<file path="config.mk">
export PLATFORM = asap7
export DESIGN_NAME = ext_bus_arbiter
export DESIGN_NICKNAME = d
export VERILOG_FILES = /design/src/rtl/ext_bus_arbiter.sv
export SDC_FILE = /design/constraint.sdc
export NUM_CORES = 1
export LEC_CHECK = 0
export BUFFER_PORTS_ARGS = -buffer_cell BUFx2_ASAP7_75t_R
export CAP_MARGIN = 10
export CELL_PAD_IN_SITES_DETAIL_PLACEMENT = 1
export CELL_PAD_IN_SITES_GLOBAL_PLACEMENT = 1
export CORE_ASPECT_RATIO = 1.5
export CORE_MARGIN = 1.5
export CORE_UTILIZATION = 21
export CORNER = TC
export DETAILED_ROUTE_END_ITERATION = 16
export GPL_TIMING_DRIVEN = 0
export PLACE_DENSITY_LB_ADDON = 0.1
export SKIP_CTS_REPAIR_TIMING = 1
export SYNTH_ARGS = -nofsm -noshare
export SYNTH_HDL_FRONTEND = slang
export SYNTH_SLANG_ARGS = --single-unit
</file>
<file path="constraint.sdc">
# times in ps, capacitances in fF
create_clock -name clk -period 283 [get_ports clk]
set_input_delay 56.6 -clock clk [delete_from_list [all_inputs] [get_ports clk]]
set_output_delay 56.6 -clock clk [all_outputs]
set_load 3 [all_outputs]
</file>
<file path="src/rtl/ext_bus_arbiter.sv">
// Two-master arbiter for a single external valid/ready memory bus; one transaction in flight.
// Define ARB_TIMEOUT_EN to add a BUSY-cycle watchdog with a sticky arb_error flag.
module ext_bus_arbiter #(
  parameter int ROUND_ROBIN = 1,
  parameter int TIMEOUT     = 256
) (
  input  logic        clk,
  input  logic        reset,

  input  logic        m0_valid,
  input  logic        m0_instruction,
  input  logic [31:0] m0_address,
  input  logic [31:0] m0_write_data,
  input  logic [3:0]  m0_write_strobe,
  output logic        m0_ready,
  output logic [31:0] m0_read_data,

  input  logic        m1_valid,
  input  logic        m1_instruction,
  input  logic [31:0] m1_address,
  input  logic [31:0] m1_write_data,
  input  logic [3:0]  m1_write_strobe,
  output logic        m1_ready,
  output logic [31:0] m1_read_data,

  output logic        ext_valid,
  output logic        ext_instruction,
  output logic [31:0] ext_address,
  output logic [31:0] ext_write_data,
  output logic [3:0]  ext_write_strobe,
  input  logic        ext_ready,
  input  logic [31:0] ext_read_data,

  output logic        arb_error
);

  typedef enum logic {IDLE, BUSY} state_t;

  state_t state_q, state_d;
  logic   owner_q, owner_d;
  logic   last_q,  last_d;
  logic   tmo;
  logic [31:0] rdata;

  if (TIMEOUT < 2) begin : g_bad_timeout
    $error("ext_bus_arbiter: TIMEOUT must be at least 2");
  end

`ifdef ARB_TIMEOUT_EN
  localparam int TW = $clog2(TIMEOUT);

  logic [TW-1:0] timer_q, timer_d;
  logic          err_q,   err_d;

  // ext_ready in the expiry cycle wins, so it is a normal completion
  assign tmo     = (state_q == BUSY) && (timer_q == TW'(TIMEOUT - 1)) && !ext_ready;
  assign timer_d = (state_q == BUSY) ? timer_q + TW'(1) : '0;
  assign err_d   = err_q | tmo;

  always_ff @(posedge clk or negedge reset) begin
    if (!reset) begin
      timer_q <= '0;
      err_q   <= 1'b0;
    end else begin
      timer_q <= timer_d;
      err_q   <= err_d;
    end
  end

  assign arb_error = err_q;
`else
  assign tmo       = 1'b0;
  assign arb_error = 1'b0;
`endif

  assign rdata = tmo ? 32'h0 : ext_read_data;

  always_ff @(posedge clk or negedge reset) begin
    if (!reset) begin
      state_q <= IDLE;
      owner_q <= 1'b0;
      last_q  <= 1'b1;
    end else begin
      state_q <= state_d;
      owner_q <= owner_d;
      last_q  <= last_d;
    end
  end

  always_comb begin
    state_d          = state_q;
    owner_d          = owner_q;
    last_d           = last_q;
    ext_valid        = 1'b0;
    ext_instruction  = 1'b0;
    ext_address      = '0;
    ext_write_data   = '0;
    ext_write_strobe = '0;
    m0_ready         = 1'b0;
    m1_ready         = 1'b0;
    m0_read_data     = '0;
    m1_read_data     = '0;

    case (state_q)
      IDLE: begin
        if (m0_valid || m1_valid) begin
          state_d = BUSY;
          if (m0_valid && m1_valid) owner_d = (ROUND_ROBIN != 0) ? ~last_q : 1'b0;
          else                      owner_d = m1_valid;
        end
      end
      BUSY: begin
        // Owner dropping valid mid-transfer is ignored; the request stays up until completion
        ext_valid = 1'b1;
        if (owner_q) begin
          ext_instruction  = m1_instruction;
          ext_address      = m1_address;
          ext_write_data   = m1_write_data;
          ext_write_strobe = m1_write_strobe;
          m1_read_data     = rdata;
        end else begin
          ext_instruction  = m0_instruction;
          ext_address      = m0_address;
          ext_write_data   = m0_write_data;
          ext_write_strobe = m0_write_strobe;
          m0_read_data     = rdata;
        end
        if (ext_ready || tmo) begin
          m0_ready = ~owner_q;
          m1_ready = owner_q;
          last_d   = owner_q;
          state_d  = IDLE;
        end
      end
      default: state_d = IDLE;
    endcase
  end

endmodule

</file>
==> run metrics <==
Top Usage Layer GRT=M3; fmax=3180 MHz; Seq/Total Area, Yosys=3.74%; grt ovf=0; Final Hold Viols=0; ranking of synthesized cells by area=AND2x2 (46%), AO21x1 (20%), AND3x1 (9.2%), AND2x4 (4.8%), BUFx2 (4.6%); initial core utilization=21.3%; first-pass GRT wire length=2.40 mm; pre-CTS setup slack=-10.4 ps; slew margin rel.=86.0%; highest ir drop seen on vdd=2.44 mV; Cells after Synth=323; CTS sink cnt=3; M4 usage in global routing=6.74%; grt M3 use=14.9%; die area=228 um2; power share of the clock group=3.6%; Routability Congestion=0.559; Mean Syn Cell Area=0.0942 um2; Reg clk slew, reported paths=10 ps; CORE AREA=143 um2; Net Sw Power=0.321 mW; Sw Ratio=40.1%; setup slack after layout=-31.2 ps; WP data required=226 ps; FILL cells=1142; internal power=0.479 mW; violated checks=negative setup slack; minimum clock period=314 ps; CTS tree=built; Logic pwr share=94.2%; DRT iter0 DRCs=57; # rows=54; fin cells=763; vias after detailed routing=4226; share of the synthesized area in the top cell type=46.3%; vias in the first global route=4452; pwr/cell area=12200 nW/um2; Crit Path Class=flip-flop to output pin; Diodes inserted=0; I/O pin count=312; Hold WC Path Type=input port to asynchronous set/reset pin; pin count of the biggest net entering global routing=11; Arr. time, crit path=258 ps; CP max FO=8; FF-to-FF setup slack=91 ps; drt drc=0; Yosys warnings=1; Inst Count DP=743; final cycle utilization of the critical path=111%; DR vias/cell=5.54; post-layout util=46.2%; fin. max-slew vios=0; H-tree lvl count=1; HPWL after DPL=1.50 mm; fraction of layout cells with a size suffix above 1=82.4%; MaxCap Viol Count=0; flop and latch count out of synthesis=3; Pre-Repair DR Iteration Count=4; root buffer cell=BUFx4; CP endpoint kind=output pin; Worst-Margin Slew=44.7 ps; Clock Latency Late Sink=44 ps; largest area contributor in the netlist=AND2x2; Area Growth Syn to Fin=117%; Final Setup Violations=134; clock tree buffer depth=2; Leak=73.7 nW; Die H=17.7 um; Buffers on Ports=310; CP Launch Type=flip-flop; count of different cell masters after synthesis=21; Nets=831; DRT Wirelength=1.72 mm; RSZ-0062 raised after global routing=yes; M2 usage=12.8%; synthesized area=30.4 um2; Avg WL per Cell=2.26 um; Reg power frac=2.2%; Layout Skew=0.734 ps; Post-DRT Antenna Nets=0; status=finished, violations left; GRT Overall Usage=8.30%; cts bufs inserted=3; die width=12.8 um
==> power groups by stage <==
stage	combinational, mW	sequential [mW]	clock (mW)
final	0.754	0.0174	0.0289
after global routing	0.785	0.0176	0.0301
after CTS	0.613	0.0209	0.0292
after detailed placement	0.613	0.0211	0
after global placement	0.608	0.0209	0
after floorplan	0.428	0.0199	0
==> sequential cells by signal (all words and copies together) (netlist names) <==
signal and cells:
last_q 1, owner_q 1, state_q 1
==> synthesized netlist by cell type <==
| cell type | number |
|---|---|
| AND2x2 | 161 |
| AO21x1 | 69 |
| AND3x1 | 32 |
| BUFx2 | 19 |
| AND2x4 | 10 |
| BUFx6f | 5 |
| BUFx12f | 4 |
| BUFx3 | 4 |
| DFFASRHQNx1 | 3 |
| INVx1 | 2 |
| NAND2x1 | 2 |
| NOR2x1 | 2 |
| OA21x2 | 2 |
| AND3x4 | 1 |
| AO32x1 | 1 |
| BUFx4f | 1 |
| INVx2 | 1 |
| INVx3 | 1 |
| OR3x1 | 1 |
| TIEHIx1 | 1 |
| TIELOx1 | 1 |
==> worst paths after layout <==
kind                                          start             endpoint  cells past startpoint
worst min-delay path                          reset  owner_q$_DFFE_PN0P_                      1
min in group clk                           m0_valid  owner_q$_DFFE_PN0P_                      3
worst min register to register   last_q$_DFFE_PN1P_   last_q$_DFFE_PN1P_                      2
worst max-delay path            owner_q$_DFFE_PN0P_   ext_write_data[16]                      7
max in group asynchronous                     reset   last_q$_DFFE_PN1P_                      1
worst max register to register  owner_q$_DFFE_PN0P_  owner_q$_DFFE_PN0P_                      5
==> layout make-up <==
cell class / instances / area (um2) / share of cell area (%)
sequential: 3 / 1.14 / 1.73
tap: 108 / 3.15 / 4.78
inverter: 4 / 0.219 / 0.332
clock buffer: 4 / 0.379 / 0.576
buffer: 33 / 4.72 / 7.17
multi-input combinational: 281 / 27.0 / 41.0
tie: 4 / 0.175 / 0.266
timing repair buffer: 326 / 29.0 / 44.1
==> layer usage <==
layer	vias up	wire (um)
M2	1930	472
M4	198	281
M3	401	732
M6	0	0
M7	-	0
M1	1697	-
M5	0	236
==> cells by family (layout without fill, tap and decap cells) <==
logic type / count (synthesis) / after routing / share of synthesized area (%)
AO/OA/AOI/OAI: 72 / 72 / 20.9
buffers and inverters: 37 / 367 / 12.7
flip-flops: 3 / 3 / 3.74
other: 2 / 4 / 0.288
AND/OR/NAND/NOR: 209 / 209 / 62.4
==> metrics by stage <==
step	hold slack (ps)	power [mW]	cell area, um2	TNS, ps
after global routing	3.19	0.833	65.9	-3943
final	3.42	0.800	65.9	-2958
after floorplan	29.9	0.447	30.5	0
after CTS	3.06	0.664	56.6	-6379
after detailed placement	50.8	0.634	56.2	-408
after global placement	50.4	0.629	56.2	-360
==> critical path, cell delays in order, from the launching register on <==
cell	delay [ps]
DFFASRHQNx1	58
BUFx6f	26
BUFx12f	22
BUFx6f	21
AND2x2	20
AO21x1	22
AND2x2	20
BUFx3	21
==> cells in the final DEF (no fill, tap or decap) <==
| master | Yosys | layout |
|---|---|---|
| NOR2x1 | 2 | 1 |
| DFFASRHQNx1 | 3 | 3 |
| BUFx4 | 0 | 4 |
| INVx3 | 1 | 1 |
| INVx2 | 1 | 1 |
| AO32x1 | 1 | 1 |
| BUFx6f | 5 | 68 |
| BUFx2 | 19 | 216 |
| AND3x1 | 32 | 32 |
| OR3x1 | 1 | 1 |
| AO21x1 | 69 | 69 |
| AND2x2 | 161 | 133 |
| BUFx12f | 4 | 8 |
| AND2x4 | 10 | 38 |
| TIELOx1 | 1 | 1 |
| AND3x4 | 1 | 1 |
| TIEHIx1 | 1 | 3 |
| BUFx4f | 1 | 4 |
| INVx1 | 2 | 2 |
| BUFx3 | 4 | 63 |
| NOR2x2 | 0 | 1 |
| OA21x2 | 2 | 2 |
| NAND2x1 | 2 | 2 |
Note: power is estimated with default switching activity, not from simulation.
